**config.mk**
```make
export PLATFORM = asap7
export DESIGN_NAME = rocc_cmd_arbiter
export DESIGN_NICKNAME = d
export VERILOG_FILES = /design/src/rtl/rocc_arb_pkg.sv /design/src/rtl/rr_arbiter.sv /design/src/rtl/rocc_cmd_arbiter.sv
export SDC_FILE = /design/constraint.sdc
export NUM_CORES = 1
export LEC_CHECK = 0
export ABC_AREA = 1
export BUFFER_PORTS_ARGS = -buffer_cell BUFx4_ASAP7_75t_R
export CORE_AREA = 1 1 20.8 21
export CORNER = WC
export CTS_BUF_LIST = BUFx16f_ASAP7_75t_R
export CTS_CLUSTER_DIAMETER = 15
export DETAILED_ROUTE_END_ITERATION = 8
export DIE_AREA = 0 0 21.8 22
export GPL_TIMING_DRIVEN = 0
export HOLD_SLACK_MARGIN = 8.0
export PLACE_DENSITY = 0.68
export SYNTH_ARGS = -nofsm -noshare
export SYNTH_HDL_FRONTEND = slang
export SYNTH_SLANG_ARGS = --single-unit
```
**constraint.sdc**
```tcl
# times in ps, capacitances in fF
create_clock -name clk -period 606 [get_ports clk]
set_input_delay 30.3 -clock clk [delete_from_list [all_inputs] [get_ports clk]]
set_output_delay 30.3 -clock clk [all_outputs]
set_load 2 [all_outputs]
```
**src/rtl/rocc_arb_pkg.sv**
```systemverilog
// Shared types and constants for the RoCC command/response arbiter
// and the other RoCC-side arbiters.
package rocc_arb_pkg;

    localparam int ROCC_XLEN = 64;
    localparam int ROCC_RD_W = 5;

    typedef struct packed {
        logic [6:0] funct;
        logic [4:0] rs2;
        logic [4:0] rs1;
        logic       xd;
        logic       xs1;
        logic       xs2;
        logic [4:0] rd;
        logic [6:0] opcode;
    } rocc_inst_t;

    typedef struct packed {
        rocc_inst_t            inst;
        logic [ROCC_XLEN-1:0]  rs1;
        logic [ROCC_XLEN-1:0]  rs2;
    } rocc_cmd_t;

endpackage

```
**src/rtl/rr_arbiter.sv**
```systemverilog
// N-way round-robin grant. The search starts at the pointer register, and
// the pointer moves one past the winner whenever the caller pulses advance.
module rr_arbiter #(
    parameter int N     = 2,
    parameter int IDX_W = 1
) (
    input  logic             clk,
    input  logic             reset,
    input  logic [N-1:0]     req,
    input  logic             advance,
    output logic             grant_valid,
    output logic [IDX_W-1:0] grant_idx
);

    logic [IDX_W-1:0] ptr;
    logic [IDX_W-1:0] lo_idx;
    logic [IDX_W-1:0] hi_idx;
    logic             hi_hit;

    // The lowest requester at or above ptr wins. If there is none, the
    // search wraps and the lowest requester overall wins.
    // NOTE: every always_comb output gets a default first so no latch is inferred.
    always_comb begin
        lo_idx = '0;
        hi_idx = '0;
        hi_hit = 1'b0;
        for (int i = N - 1; i >= 0; i--) begin
            if (req[i]) begin
                lo_idx = IDX_W'(i);
            end
            if (req[i] && (IDX_W'(i) >= ptr)) begin
                hi_idx = IDX_W'(i);
                hi_hit = 1'b1;
            end
        end
        grant_valid = |req;
        grant_idx   = hi_hit ? hi_idx : lo_idx;
    end

    // NOTE: state registers use non-blocking assignments only.
    always_ff @(posedge clk or posedge reset) begin
        if (reset) begin
            ptr <= '0;
        end else if (advance) begin
            ptr <= (grant_idx == IDX_W'(N - 1)) ? '0 : grant_idx + IDX_W'(1);
        end
    end

endmodule

```
**src/rtl/rocc_cmd_arbiter.sv**
```systemverilog
// Shares one accelerator command/response channel between N RoCC cores. It
// uses round-robin command grant into a one-entry output stage and routes
// responses back by id.
module rocc_cmd_arbiter
    import rocc_arb_pkg::*;
#(
    parameter int N_CORES         = 2,
    parameter int ID_W            = 1,
    parameter int MAX_OUTSTANDING = 4
) (
    input  logic                         clk,
    input  logic                         reset,
    input  logic [N_CORES-1:0]           io_core_cmd_valid,
    output logic [N_CORES-1:0]           io_core_cmd_ready,
    input  logic [N_CORES*32-1:0]        io_core_cmd_bits_inst,
    input  logic [N_CORES*ROCC_XLEN-1:0] io_core_cmd_bits_rs1,
    input  logic [N_CORES*ROCC_XLEN-1:0] io_core_cmd_bits_rs2,
    output logic [N_CORES-1:0]           io_core_resp_valid,
    input  logic [N_CORES-1:0]           io_core_resp_ready,
    output logic [ROCC_RD_W-1:0]         io_core_resp_bits_rd,
    output logic [ROCC_XLEN-1:0]         io_core_resp_bits_data,
    output logic [N_CORES-1:0]           io_core_busy,
    output logic                         io_xf_cmd_valid,
    input  logic                         io_xf_cmd_ready,
    output logic [31:0]                  io_xf_cmd_bits_inst,
    output logic [ROCC_XLEN-1:0]         io_xf_cmd_bits_rs1,
    output logic [ROCC_XLEN-1:0]         io_xf_cmd_bits_rs2,
    output logic [ID_W-1:0]              io_xf_cmd_bits_id,
    input  logic                         io_xf_resp_valid,
    output logic                         io_xf_resp_ready,
    input  logic [ID_W-1:0]              io_xf_resp_bits_id,
    input  logic [ROCC_RD_W-1:0]         io_xf_resp_bits_rd,
    input  logic [ROCC_XLEN-1:0]         io_xf_resp_bits_data
);

    localparam int CNT_W = $clog2(MAX_OUTSTANDING + 1);

    rocc_cmd_t            core_cmd [N_CORES];
    rocc_cmd_t            sel_cmd;
    rocc_cmd_t            stage_cmd;
    logic                 stage_full;
    logic [ID_W-1:0]      stage_id;
    logic [CNT_W-1:0]     cnt [N_CORES];
    logic [N_CORES-1:0]   eligible;
    logic [N_CORES-1:0]   cnt_inc;
    logic [N_CORES-1:0]   cnt_dec;
    logic                 grant_valid;
    logic [ID_W-1:0]      grant_idx;
    logic                 can_load;
    logic                 cmd_fire;

    // A core whose xd=1 commands already fill its response budget drops out
    // of arbitration. Its xd=0 commands still compete.
    always_comb begin
        for (int i = 0; i < N_CORES; i++) begin
            core_cmd[i].inst = rocc_inst_t'(io_core_cmd_bits_inst[i*32 +: 32]);
            core_cmd[i].rs1  = io_core_cmd_bits_rs1[i*ROCC_XLEN +: ROCC_XLEN];
            core_cmd[i].rs2  = io_core_cmd_bits_rs2[i*ROCC_XLEN +: ROCC_XLEN];
            eligible[i]      = io_core_cmd_valid[i] &&
                               (!core_cmd[i].inst.xd || (cnt[i] < CNT_W'(MAX_OUTSTANDING)));
        end
    end

    rr_arbiter #(
        .N     (N_CORES),
        .IDX_W (ID_W)
    ) u_rr_arbiter (
        .clk         (clk),
        .reset       (reset),
        .req         (eligible),
        .advance     (cmd_fire),
        .grant_valid (grant_valid),
        .grant_idx   (grant_idx)
    );

    assign can_load = !stage_full || io_xf_cmd_ready;
    assign cmd_fire = grant_valid && can_load && !reset;

    always_comb begin
        sel_cmd           = '0;
        io_core_cmd_ready = '0;
        cnt_inc           = '0;
        for (int i = 0; i < N_CORES; i++) begin
            if (grant_idx == ID_W'(i)) begin
                sel_cmd              = core_cmd[i];
                io_core_cmd_ready[i] = cmd_fire;
                cnt_inc[i]           = cmd_fire && core_cmd[i].inst.xd;
            end
        end
    end

    // The stage data is reset as well, because the downstream bits must read
    // zero out of reset.
    always_ff @(posedge clk or posedge reset) begin
        if (reset) begin
            stage_full <= 1'b0;
            stage_cmd  <= '0;
            stage_id   <= '0;
        end else if (cmd_fire) begin
            stage_full <= 1'b1;
            stage_cmd  <= sel_cmd;
            stage_id   <= grant_idx;
        end else if (io_xf_cmd_ready) begin
            stage_full <= 1'b0;
        end
    end

    assign io_xf_cmd_valid     = stage_full;
    assign io_xf_cmd_bits_inst = stage_cmd.inst;
    assign io_xf_cmd_bits_rs1  = stage_cmd.rs1;
    assign io_xf_cmd_bits_rs2  = stage_cmd.rs2;
    assign io_xf_cmd_bits_id   = stage_id;

    // An id with no matching core falls through with ready=1, so that
    // response is dropped.
    always_comb begin
        io_core_resp_valid = '0;
        io_xf_resp_ready   = 1'b1;
        for (int i = 0; i < N_CORES; i++) begin
            if (io_xf_resp_bits_id == ID_W'(i)) begin
                io_core_resp_valid[i] = io_xf_resp_valid && !reset;
                io_xf_resp_ready      = io_core_resp_ready[i];
            end
        end
    end

    assign io_core_resp_bits_rd   = io_xf_resp_bits_rd;
    assign io_core_resp_bits_data = io_xf_resp_bits_data;
    assign cnt_dec                = io_core_resp_valid & io_core_resp_ready;

    always_ff @(posedge clk or posedge reset) begin
        if (reset) begin
            for (int i = 0; i < N_CORES; i++) begin
                cnt[i] <= '0;
            end
        end else begin
            for (int i = 0; i < N_CORES; i++) begin
                if (cnt_inc[i] && !cnt_dec[i]) begin
                    cnt[i] <= cnt[i] + CNT_W'(1);
                end else if (cnt_dec[i] && !cnt_inc[i] && (cnt[i] != '0)) begin
                    cnt[i] <= cnt[i] - CNT_W'(1);
                end
            end
        end
    end

    always_comb begin
        for (int i = 0; i < N_CORES; i++) begin
            io_core_busy[i] = (cnt[i] != '0) || (stage_full && (stage_id == ID_W'(i)));
        end
    end

    // A response with no matching outstanding command is a protocol error.
    for (genvar g = 0; g < N_CORES; g++) begin : g_underflow_chk
        assert property (@(posedge clk) disable iff (reset) !(cnt_dec[g] && (cnt[g] == '0)));
    end

    if ((1 << ID_W) > N_CORES) begin : g_id_range_chk
        assert property (@(posedge clk) disable iff (reset)
                         !(io_xf_resp_valid && (io_xf_resp_bits_id >= ID_W'(N_CORES))));
    end

endmodule

```
Word level (Yosys, flattened, before mapping)
Cells that the tools add are included.
Storage, ports and cells
  register bits after elaboration: 169
  bits of input ports: 398
Cells by class
  bitwise operators: 2
  order comparisons: 3
  add/subtract/negate cells: 5
  multiplexer cells: 20
  reductions and logical operators: 35
Operators by type and width (count)
  $mux 160: 1
  $logic_and 1x1->1: 16
  $mux 1: 15
  $mux 3: 4
  $logic_not 1->1: 8
  $add 3x1->3 const B: 2
  $lt 3x3->1 const B: 2
  $reduce_bool 2->1: 3
  $reduce_bool 3->1: 2
  $sub 3x1->3 const B: 2
  $logic_or 1x1->1: 5
  $and 2x2->2: 1
  $reduce_or 2->1: 1
  $add 1x1->1 const B: 1
  $ge 1x1->1 const A: 1
  $not 1->1: 1

Logic depth before layout (Yosys ltp)
Gate-level depths: netlist of run 1.
  depth in word-level cells: 13
  mapped depth: 9

Modules after synthesis
A second synthesis of run 1 with hierarchy kept.
Second synthesis, totals
  cell total of the unflattened synthesis: 1021
  area total of the unflattened synthesis: 131.555 µm²
By module, submodules not included
  rocc_cmd_arbiter: cells each 1012, area each 130.549 µm², times used 1
  rr_arbiter: cells each 9, area each 1.006 µm², times used 1

Worst setup path after synthesis of run 1
OpenSTA, ideal clock, no wires.
  path type: input to register
  from: input reset
  to: register stage_cmd (netlist bit io_xf_cmd_bits_inst[11])
  cell stages on the path: 8
  data required time: 570.3 ps
  arrival time: 620.8 ps
  library setup time: 35.7 ps
  path slack: -50.5 ps
  cells stage by stage: INVx3 > OAI21x1 > AOI21x1 > BUFx6f > AND2x4 > BUFx6f > BUFx3 > AO221x1
On the way
  cells in the longest elaborated chain, start to end: 2
RTL lines
  from (decl): RTL line rocc_cmd_arbiter.sv:12  | input logic reset,
  $logic_not 1->1 (no source line)
  $logic_and 1x1->1: RTL line rocc_cmd_arbiter.sv:77  | assign cmd_fire = grant_valid && can_load && !reset;
  to (signal assigned): RTL line rocc_cmd_arbiter.sv:101  | stage_cmd <= sel_cmd;
  to (decl): RTL line rocc_cmd_arbiter.sv:40  | rocc_cmd_t stage_cmd;
Every way passes these cells.
A chain may end at the register's enable or synchronous reset.

Worst setup path after layout of run 1
  from: input reset
  to: output io_core_cmd_ready[0]
On the way
  cells in the longest elaborated chain, start to end: 3
RTL lines
  $logic_not 1->1 (no source line)
  $logic_and 1x1->1: RTL line rocc_cmd_arbiter.sv:77
  $mux 1: RTL line rocc_cmd_arbiter.sv:84  | if (grant_idx == ID_W'(i)) begin
  to (decl): RTL line rocc_cmd_arbiter.sv:14  | output logic [N_CORES-1:0] io_core_cmd_ready,
Every way passes these cells.

==> run summary, run 1 <==
The register bit total from synthesis came out at roughly 170. The count of final max-slew check failures was 0. The combined area of all synthesized cells is between 100 and 150 sq um. The worst setup path is of the input pin to primary output kind.

The congestion estimate from routability-driven global placement came to 0.589. The run finished with clean final reports. After synthesis, the cell types taking the most area are DFFASRHQNx1_ASAP7_75t_R (51%), AO221x1_ASAP7_75t_R (19%), NOR2x1_ASAP7_75t_R (12%), INVx1_ASAP7_75t_R (6.2%), BUFx2_ASAP7_75t_R (5.6%). In this run the deepest clock path goes through 2 buffers. The worst hold path belongs to the class input pin to async pin. The largest total area in the synthesized netlist belongs to DFFASRHQNx1_ASAP7_75t_R.

The first detailed-routing pass ran for 4 iterations. The number of global-route vias before repair came to between 10000 and 15000. The count of final hold-check violations is 0.

By area, the combinational part of the netlist is dominated by compound AO/OA/AOI/OAI gates. The number of buffers inserted for hold repair after clock tree synthesis is 322. The number of nets in the final layout came out at about 2300.

The sum of routed wire length over all layers is 4790 um. The part of the cycle the worst path needs is 93.6%. The count of input and output buffers is 566. Clock latency on the worst-skew pair, taken at its later pin, is around 85 ps. The max-slew headroom at the worst pin is between 50% and 60%. Post-CTS repair changed the size of 0 cells. For this run the aggregate overflow at the end of global routing stands at 0. The average cell area after synthesis is roughly 0.15 sq um.

The number of placed I/O pins is approximately 640. The final-layout fill cell count came out at between 1500 and 2000. For this run, the number of Yosys warnings is 1.

In the final timing run, aggregate negative setup slack is 0 ps. Setup repair after global routing left no endpoint under its margin. At the pin with the least slew margin, the transition time is 137 ps. The floorplan step defined a core boundary enclosing about 390 sq um.

Using the TritonRoute via totals, the vias-per-cell ratio works out to approximately 6.3. The clock drives ~170 sinks. In this run, CTS created clock tree buffers numbering 17. Setup violations remaining at the end of the flow were counted as 0.

The time the final worst path needs with I/O delays and setup is 567 ps. The worst setup path is captured at a primary output. The area enclosed by the die boundary came out at ~480 sq um. Clock-pin slew was measured on the worst setup and hold paths at 19 ps. After synthesis, the most frequently instantiated cells are INVx1_ASAP7_75t_R (178), DFFASRHQNx1_ASAP7_75t_R (169), NOR2x1_ASAP7_75t_R (169).

The area share of fa/ha/maj cells after synthesis is 0%. The area growth from synthesis to layout came out at 80.1%. The number of setup buffers added after CTS is 0. The highest net fanout along the worst path is 61. The worst-case register-to-register setup slack came out at 128 ps. The overall routing resource usage is roughly an eighth. The total number of vias is around 13000. The kind of launch point of the worst setup path is an input pin. The power density of the placed cells is 7130 mW/mm^2. In this run the worst setup path begins at reset.

The number of rows created at floorplan is 73. The basic-gate share of the synthesized area counting and, or, nand and nor cells is between 10% and 20%. The reg-to-reg startpoint is cnt[2].

The total half-perimeter wirelength after legalization and detailed placement came out at 3680 um. For this run, the register share of the synthesized area comes to between 50% and 60%. Of the total synthesized cell area, the portion taken by XOR and XNOR cells is 0.139%.

Data on the critical path arrives at its endpoint at 537 ps. The max-cap violation count came out at 0. In this run the horizontal extent of the chip is 21.8 um. The violation count after the first detailed-route iteration came out at roughly 460. The share of the synthesized area in compound gates (AO/OA/AOI/OAI) is between 20% and 30%.

Yosys instantiated no cell more often than INVx1_ASAP7_75t_R. The clock tree root buffer cell is BUFx16f_ASAP7_75t_R. Summing all multi-input logic gate instances after layout gives about 44 sq um. The die is about 22 um tall.

The maximum ir drop on the vdd rail came out at roughly 0.0023 V. In this run the critical register-to-register path is captured at io_xf_cmd_bits_inst[1]. Summing all flip-flop and latch instances after layout gives 64.1 sq um. The pin count of the biggest net entering global routing came out at 62. The depth of the worst register-to-register path is 8. The H-tree was split into 4 levels. The primary flip-flop cell chosen by synthesis mapping is DFFASRHQNx1_ASAP7_75t_R.

The gate count of the mapped netlist is 854. The timing endpoint of the critical path is io_core_cmd_ready[0]. The leakage power total is between 2000 and 2500 nW.

The largest clock skew in the final design is ~6.7 ps. The starting density of the core is between 30% and 40%. The post-synthesis async set-or-reset flop share is between 90% and 100%. The number of distinct library cell variants in the gate-level netlist after synthesis came out at 25. The detail-routed net length per standard cell came out at 2.29 um.

The area share of the leading cell type in the synthesized netlist came out at approximately half. Based on the critical path, the design can be clocked at up to roughly 1800 MHz. The post-detailed-route count of antenna-violating nets is 0.

The post-route netlist has 54.3% of its cells at a drive strength greater than 1. The total power came out at approximately 1.6 mW. The post-detailed-route DRC marker count came out at 0. At the worst endpoint, the required time is about 580 ps. The worst hold slack after final layout came out at about 6.3 ps. The count of antenna diodes in the layout is 0.

The wire length of the first global-routing pass is 7120 um. TritonCTS built the clock tree.
-- worst max-delay path, cell delays in order --
cell and delay (ps):
BUFx2_ASAP7_75t_R 23, BUFx4_ASAP7_75t_R 44, INVx8_ASAP7_75t_R 48, BUFx24_ASAP7_75t_R 73, OAI21x1_ASAP7_75t_R 44, AOI21x1_ASAP7_75t_R 31
BUFx6f_ASAP7_75t_R 40, AND2x4_ASAP7_75t_R 43, BUFx6f_ASAP7_75t_R 41, BUFx6f_ASAP7_75t_R 36, BUFx4_ASAP7_75t_R 39
-- layout make-up --
class / count / area share [%]
sequential: 169 / 28.3
tie: 169 / 3.27
inverter: 182 / 3.59
multi-input combinational: 380 / 19.4
buffer: 122 / 4.20
timing repair buffer: 890 / 36.3
clock buffer: 17 / 2.41
tap: 146 / 1.88
clock inverter: 15 / 0.580
-- cell usage in the layout, fill, tap and decap left out, types with 2 or more instances in the layout --
cell | Yosys | layout
TIEHIx1_ASAP7_75t_R | 1 | 169
AND2x2_ASAP7_75t_R | 4 | 4
AND3x1_ASAP7_75t_R | 3 | 3
BUFx4_ASAP7_75t_R | 0 | 566
INVx3_ASAP7_75t_R | 1 | 4
INVx2_ASAP7_75t_R | 3 | 9
OAI21x1_ASAP7_75t_R | 11 | 11
AO21x1_ASAP7_75t_R | 4 | 4
NOR2x1_ASAP7_75t_R | 169 | 169
NAND3x1_ASAP7_75t_R | 5 | 5
NAND2x1_ASAP7_75t_R | 9 | 9
AO221x1_ASAP7_75t_R | 160 | 160
DFFASRHQNx1_ASAP7_75t_R | 169 | 169
BUFx3_ASAP7_75t_R | 22 | 22
BUFx2_ASAP7_75t_R | 96 | 418
BUFx16f_ASAP7_75t_R | 0 | 17
BUFx6f_ASAP7_75t_R | 4 | 4
INVx1_ASAP7_75t_R | 178 | 179
AOI21x1_ASAP7_75t_R | 6 | 6
BUFx24_ASAP7_75t_R | 0 | 2
NAND2x2_ASAP7_75t_R | 2 | 2
-- metal layers --
metal	vias up	wire length, um	global-route usage [%]	share of wire [%]
M7	-	0	0	0
M6	0	0	0	0
M5	2	356	5.29	7.4
M4	369	738	7.18	15
M3	1273	2140	22.3	45
M2	6806	1560	24.0	33
M1	4766	-	-	-
-- worst min-delay path by stage --
stage	from	to	slack [ps]
6_report	reset	io_xf_cmd_bits_rs1[7]	6
5_1_grt	reset	io_xf_cmd_bits_rs1[7]	9
3_3_place_gp	io_xf_cmd_ready	io_xf_cmd_valid	58
4_1_cts	reset	io_xf_cmd_bits_rs1[7]	8
3_5_place_dp	io_xf_cmd_ready	io_xf_cmd_valid	58
2_1_floorplan	io_xf_cmd_ready	io_xf_cmd_valid	23
-- sequential cells by signal, indices dropped and copies added, names as in the netlist --
register,cells
io_xf_cmd_valid,1
io_xf_cmd_bits_id,1
io_xf_cmd_bits_rs2,64
io_xf_cmd_bits_rs1,64
u_rr_arbiter.ptr,1
io_xf_cmd_bits_inst,32
cnt,6
-- power by group --
part / total [mW] / switching (mW) / internal (mW)
Combinational: 0.817 / 0.330 / 0.485
Clock: 0.271 / 0.113 / 0.158
Sequential: 0.525 / 0.0925 / 0.432
-- stage by stage --
step	area, sq um	cells	setup WS [ps]	util [%]
2_1_floorplan	133	1022	34.1	-
3_3_place_gp	195	1734	-159	50.0
3_5_place_dp	196	1736	61.8	50.3
4_1_cts	226	2090	42.6	58.0
5_1_grt	226	2090	13.8	58.0
6_report	226	2090	38.8	58.0
-- cells by family after synthesis --
logic type | count (synthesis)
AND/OR/NAND/NOR | 196
XOR/XNOR | 1
AO/OA/AOI/OAI | 183
flip-flops | 169
other | 1
buffers and inverters | 304
Note: power is estimated with default switching activity, not from simulation.
==> inputs of run 2 (changes only) <==
--- a/config.mk
+++ b/config.mk
@@ -16,6 +16,7 @@
 export GPL_TIMING_DRIVEN = 0
 export HOLD_SLACK_MARGIN = 8.0
 export PLACE_DENSITY = 0.68
+export SETUP_SLACK_MARGIN = 40.0
 export SYNTH_ARGS = -nofsm -noshare
 export SYNTH_HDL_FRONTEND = slang
 export SYNTH_SLANG_ARGS = --single-unit
==> run 2 against run 1 <==
- die area is the same
- final cell count is essentially flat
- fmax rose by 11%
- sequential power about the same
- setup slack improved by 58 ps
- wire length shrank 0.21%
- critical endpoint unchanged
==> run summary, run 2 (same netlist as run 1, synthesis figures left out) <==
The overall die height is around 22 um. The sum of routed wire length over all layers is between 4000 and 5000 um. The count of final setup violators is 0. Across the run, the number of max-cap violations was 0. In this run the worst hold path is classified as input pin to async pin.

The routability congestion estimate from global placement is 0.600. The largest clock skew in the final design came out at around 7.3 ps. The first global-routing pass estimated between 7000 and 8000 um of wire.

For the pin with the worst max-slew slack, the measured transition is between 100 and 150 ps. The area enclosed by the die boundary came out at between 400 and 500 sq um. STA classifies the critical path startpoint as a flip-flop. The net switching component of the power is 0.530 mW. The critical path required time is roughly 580 ps. Measured against its own limit, the worst slew margin works out to 61.0%. The clock power share is approximately 16%. The worst setup path is captured at a primary output. The time the final worst path needs with I/O delays and setup came out at 509 ps. The depth of the worst register-to-register path came out at 8. Across the VDD grid, the largest voltage drop is 0.00252 V. Leaving out fill and tap cells, the most frequent cells in the layout are BUFx4_ASAP7_75t_R (566), BUFx2_ASAP7_75t_R (418), INVx1_ASAP7_75t_R (181). The count of final hold-check violations is 0. The post-detailed-route count of antenna-violating nets is 0.

Power spread over the standard cell area amounts to a little over 7000 mW/mm^2. The internal power summed over all cells is ~1.1 mW. The width of the chip is ~22 um.

The post-detailed-route DRC marker count is 0. The count of antenna diodes in the layout came out at 0. The detail-routed net length per standard cell is 2.29 um. The number of levels in the clock H-tree is 4. The highest net fanout along the worst path is 10. The maximum clock frequency came out at 1960 MHz. TritonCTS built the clock tree. The leakage power total came out at 2450 nW. The number of global-route vias before repair is between 10000 and 15000. The finished layout holds 2089 standard cells, fillers aside. The maximum buffer depth of the clock tree came out at 2. Port buffering added 566 buffers. The first TritonRoute pass finished after 5 iterations. The tree is rooted in a BUFx16f_ASAP7_75t_R.

For this design the top-level I/O count stands at around 640. Setup repair after global routing left no endpoint under its margin. Registers are responsible for between 30% and 40% of the overall power. The part of the cycle the worst path needs is 84.0%.

The clock-pin slew on the worst setup and hold paths came out at around 19 ps. The count of final max-slew check failures is 0. The core outline area came out at 390 sq um. The share of total power consumed by net switching is 33.0%. By startpoint and endpoint, the worst setup path is classified as flip-flop to primary output. The pin count of the biggest net entering global routing is 62.

The filler cells instantiated in the layout total 1913. After routing, the total negative slack on setup checks comes to 0 ps. The flow ran to the end, and the final reports show no timing, DRC or antenna violations. Once the clock tree was built, the resizer swapped 0 gates to a different size. For the worst-skew pair, the clock arrives at the later sink with an insertion delay of ~84 ps. The TritonCTS buffer count came out at 17. The total half-perimeter wirelength after legalization and detailed placement came out at between 3000 and 4000 um. At the worst endpoint, the arrival time is about 480 ps.

Once placement completed, the tool counted placed cells totaling 1736. The total number of vias is ~13000. The post-route netlist has between 50% and 60% of its cells at a drive strength greater than 1. The number of rows created at floorplan came out at 73. From synthesis to final layout, the design area changed by 79.7%. The starting density of the core is between 30% and 40%. For this design, the sink count on the clock tree is ~170.

The combinational group share of total power is 50.9%. After the first detailed-routing iteration, the DRC count stood at a little under 500. For this run the aggregate overflow at the end of global routing stands at 0. The overall routing resource usage came out at 11.8%.

The ratio of routed vias to standard cells is between 6 and 7. The library cell used most frequently in the layout, excluding fill and tap cells, is BUFx4_ASAP7_75t_R. The number of nets in the final layout is 2329.
[run 2: layout make-up]
| type | instances | area (sq um) | share of cell area (%) |
|---|---|---|---|
| Clock buffer | 17 | 5.45 | 2.42 |
| Timing Repair Buffer | 890 | 82.1 | 36.4 |
| Sequential cell | 169 | 64.1 | 28.4 |
| Inverter | 182 | 8.11 | 3.59 |
| Buffer | 122 | 9.51 | 4.21 |
| Multi-Input combinational cell | 380 | 43.9 | 19.5 |
| Clock inverter | 14 | 0.889 | 0.394 |
| Tie cell | 169 | 7.39 | 3.28 |
| Tap cell | 146 | 4.26 | 1.89 |
[run 2: critical path, cell delays in order, from the launching register on]
cell,delay [ps]
DFFASRHQNx1_ASAP7_75t_R,117
OAI21x1_ASAP7_75t_R,49
AOI21x1_ASAP7_75t_R,26
BUFx6f_ASAP7_75t_R,39
AND2x4_ASAP7_75t_R,41
BUFx6f_ASAP7_75t_R,38
BUFx6f_ASAP7_75t_R,36
BUFx4_ASAP7_75t_R,44
[run 2: routing by layer]
layer | GRT usage [%] | vias to the layer above | wire, um
M1 | - | 4767 | -
M2 | 24.7 | 6778 | 1580
M3 | 21.7 | 1245 | 2080
M4 | 7.09 | 369 | 763
M5 | 5.19 | 8 | 355
M6 | 0 | 0 | 4
M7 | 0 | - | 0
[run 2: power groups by stage]
stage	Clock (mW)	Combinational [mW]	Sequential [mW]
floorplan	0	0.373	0.514
global placement	0	0.680	0.525
detailed placement	0	0.685	0.526
CTS	0.267	0.816	0.524
global route	0.275	0.854	0.533
finish	0.263	0.817	0.525
[run 2: per-stage QoR]
step / power, mW / area (sq um) / setup slack [ps] / hold slack (ps) / utilization (%)
floorplan: 0.888 / 133 / 85.0 / 22.8 / -
global placement: 1.21 / 195 / -76.3 / 57.5 / 50.0
detailed placement: 1.21 / 196 / 129 / 57.7 / 50.3
CTS: 1.61 / 226 / 89.9 / 9.99 / 57.9
global route: 1.66 / 226 / 79.4 / 13.6 / 57.9
finish: 1.61 / 226 / 96.9 / 12.8 / 57.9
[run 2: final timing paths]
check | startpoint | endpoint | slack, ps
worst max-delay path | io_xf_cmd_valid | io_core_cmd_ready[0] | 97
worst min-delay path | reset | io_xf_cmd_bits_rs1[6] | 13
min in group clk | io_xf_cmd_ready | io_xf_cmd_valid | 16
worst min register to register | cnt[3] | cnt[3] | 99
max in group asynchronous | reset | io_xf_cmd_bits_rs2[32] | 449
worst max register to register | cnt[2] | io_xf_cmd_bits_rs2[43] | 132
[run 2: timing repair]
| action | CTS | global route |
|---|---|---|
| setup buffers | 0 | 0 |
| hold endpoints to repair | 217 | 0 |
| hold buffers | 322 | 0 |
==> inputs of run 3 (changes only) <==
--- a/config.mk
+++ b/config.mk
@@ -7,15 +7,15 @@
 export LEC_CHECK = 0
 export ABC_AREA = 1
 export BUFFER_PORTS_ARGS = -buffer_cell BUFx4_ASAP7_75t_R
-export CORE_AREA = 1 1 20.8 21
+export CORE_AREA = 1 1 21.1 21.3
 export CORNER = WC
 export CTS_BUF_LIST = BUFx16f_ASAP7_75t_R
 export CTS_CLUSTER_DIAMETER = 15
 export DETAILED_ROUTE_END_ITERATION = 8
-export DIE_AREA = 0 0 21.8 22
+export DIE_AREA = 0 0 22.1 22.3
 export GPL_TIMING_DRIVEN = 0
 export HOLD_SLACK_MARGIN = 8.0
-export PLACE_DENSITY = 0.68
+export PLACE_DENSITY = 0.64
 export SETUP_SLACK_MARGIN = 40.0
 export SYNTH_ARGS = -nofsm -noshare
 export SYNTH_HDL_FRONTEND = slang
==> constraint.sdc (replaced) <==
# times in ps, capacitances in fF
create_clock -name clk -period 500 [get_ports clk]
set_input_delay 25 -clock clk [delete_from_list [all_inputs] [get_ports clk]]
set_output_delay 25 -clock clk [all_outputs]
set_load 2 [all_outputs]
==> run 3 against run 2 <==
- wire length up 3.1%
- first-iteration DRC count up 2.8%
- power up 19%
- via count up 2.3%
- final area up 2.1%
- flip-flop and latch count unchanged
- combinational power up 17%
- register-to-register slack worse by 84 ps
- sequential power up 21%
- global-route usage about the same
- final cell count up 2.7%
- worst hold slack worse by 1.8 ps
- largest power group unchanged
- highest routed layer is now M5
==> run summary, run 3 (same netlist as run 1, synthesis figures left out) <==
The flow ran to the end, and the final reports show no timing, DRC or antenna violations. The actual slew at the worst max-slew pin came out at 155 ps. For this run the aggregate overflow at the end of global routing stands at 0. The overall die height is 22.3 um. The count of input and output buffers came out at about 570. In the final layout, the multi-input gates occupy about 44 sq um. In this run the deepest clock path goes through 2 buffers.

Summing all flip-flop and latch instances after layout gives roughly 64 sq um. The detail route stage leaves a number of antenna-violating nets equal to 0. The worst path in the final design needs a cycle of roughly 450 ps, including I/O delays and setup. The count of final hold-check violations is 0. Internal power comes to 1.27 mW. The final-layout fill cell count is approximately 1900. STA classifies the critical path endpoint as a flip-flop. The combinational group share of total power is roughly half. The total number of vias is between 10000 and 15000. After the last flow step, the layout net total stands at between 2000 and 2500. Max-cap violations in this run came to 0. The leakage power total is between 2000 and 3000 nW.

The max-slew headroom at the worst pin is about half. The violation count after the first detailed-route iteration is ~510. The detail-routed net length per standard cell is 2.30 um. The critical path required time came out at 550 ps. The register share of total power is between 30% and 40%. The number of detailed-routing iterations run before antenna repair is 6. The final cell count without fillers is 2145. The classification of the worst setup path is input pin to flip-flop. Entering global routing, the biggest net connects between 60 and 70 pins. The share of total power consumed by net switching is 33.2%. The post-placement setup slack is -45.3 ps. The kind of launch point of the worst setup path is an input pin. The maximum ir drop on the vdd rail came out at about 0.0034 V.

The clock-pin slew on the worst setup and hold paths came out at roughly 18 ps. The maximum clock frequency came out at 2200 MHz. The ratio of routed vias to standard cells is 6.28. The final critical path takes up 90.9% of the cycle. The post-detailed-route DRC marker count is 0. The area enclosed by the die boundary is between 400 and 500 sq um. Of the total power, the clock network draws 16.7%. Compared with the post-synthesis result, the final layout area differs by 83.5%.

The count of placed standard cells including taps is roughly 1700. The sum of routed wire length over all layers is 4930 um. The wire length of the first global-routing pass is 7310 um. The number of rows created at floorplan is 74. Setup repair after global routing could not meet its margin everywhere. The highest net fanout along the worst path is 55. The number of placed I/O pins is 636.

Counting every sink on the clock net gives approximately 170. The commonest non-fill, non-tap cell in the layout is BUFx4_ASAP7_75t_R. TritonCTS built the clock tree. In the layout the commonest cells are BUFx4_ASAP7_75t_R (565), BUFx2_ASAP7_75t_R (458), INVx1_ASAP7_75t_R (182).

The width of the chip came out at approximately 22 um. The final sum of negative setup slack is 0 ps. Summed over all nets, the switching power comes to ~0.63 mW. The worst hold slack after final layout came out at ~11 ps. The region available for standard cell placement spans roughly 400 sq um. The clock tree root buffer cell is BUFx16f_ASAP7_75t_R. 0 antenna diodes ended up in the layout. The total power is about 1.9 mW. For this design the ratio of total power to cell area is about 8300 mW/mm^2.

The tightest min-delay check is of the input pin to flip-flop type. The starting density of the core came out at a little under a third. TritonCTS created 17 clock buffers. The number of levels in the clock H-tree came out at 4. The worst-case setup margin in the final layout came out at 45.5 ps.

The routability congestion estimate from global placement came out at about 0.59. In the final layout, the share of cells above drive strength 1 is 55.4%. The total half-perimeter wirelength after legalization and detailed placement is between 3000 and 4000 um. The arrival time reported for the critical path endpoint came out at between 500 and 600 ps. The count of final max-slew check failures came to 0. The count of final setup violators came out at 0. The largest clock skew in the final design came out at approximately 11 ps.

For this run, the total global-route usage over all layers was measured as 11.9%. The later pin in the worst-skew pair is clocked with a latency of 90 ps. The number of global-route vias before repair is 13100.
==> run 3: critical path, stage by stage <==
cell,delay [ps]
BUFx2_ASAP7_75t_R,25
BUFx4_ASAP7_75t_R,52
INVx11_ASAP7_75t_R,17
BUFx24_ASAP7_75t_R,38
OAI21x1_ASAP7_75t_R,41
AOI21x1_ASAP7_75t_R,29
BUFx6f_ASAP7_75t_R,33
AND2x4_ASAP7_75t_R,33
BUFx2_ASAP7_75t_R,49
BUFx3_ASAP7_75t_R,55
AO221x1_ASAP7_75t_R,44
BUFx2_ASAP7_75t_R,27
==> run 3: power by group through the flow <==
stage	combinational, mW	clock [mW]	sequential (mW)
after floorplan	0.452	0	0.623
after global placement	0.825	0	0.637
after detailed placement	0.829	0	0.637
after CTS	0.947	0.324	0.633
after global routing	0.997	0.335	0.642
final	0.953	0.319	0.633
==> run 3: per-layer routing <==
layer / wire length (um) / GRT usage, % / part of all wire (%)
M4: 782 / 6.61 / 16
M2: 1590 / 24.5 / 32
M3: 2170 / 21.8 / 44
M6: 0 / 0 / 0
M7: 0 / 0 / 0
M5: 385 / 6.05 / 7.8
==> run 3: cell type report <==
type                    count  share of cell area (%)
plain buffers             122                    4.36
clock buffers              17                    2.37
clock inverters            15                   0.392
inverters                 182                    3.54
multi-input cells         380                    19.1
flip-flops and latches    169                    27.8
well taps                 148                    1.87
tie cells                 169                    3.21
repair buffers            942                    37.4
repair inverters            1                  0.0380
==> run 3: path summary, 6_finish.rpt <==
kind	startpoint	to	slack, ps	depth (start not counted)
max	reset	io_xf_cmd_bits_rs2[32]	45	12
min	io_core_cmd_bits_rs2[61]	io_xf_cmd_bits_rs2[61]	11	3
max reg2reg	cnt[2]	io_xf_cmd_bits_rs2[32]	48	8
min reg2reg	cnt[3]	cnt[3]	98	1
max in group asynchronous	reset	io_xf_cmd_bits_inst[3]	380	5
min in group asynchronous	reset	io_xf_cmd_bits_rs1[58]	29	4
==> run 3: metrics by stage <==
| stage | util (%) | instance area [sq um] |
|---|---|---|
| after floorplan | - | 133 |
| after global placement | 48.8 | 195 |
| after detailed placement | 49.0 | 196 |
| after CTS | 57.2 | 229 |
| after global routing | 57.6 | 230 |
| final | 57.6 | 230 |
==> run 3: timing repair <==
item,in CTS,in global routing
gates resized for setup,7,14
gates cloned,1,0
hold buffers,356,5
endpoints found under the setup margin,2,110
endpoints found under the hold margin,204,52
setup buffers,7,6
pin swaps,2,4
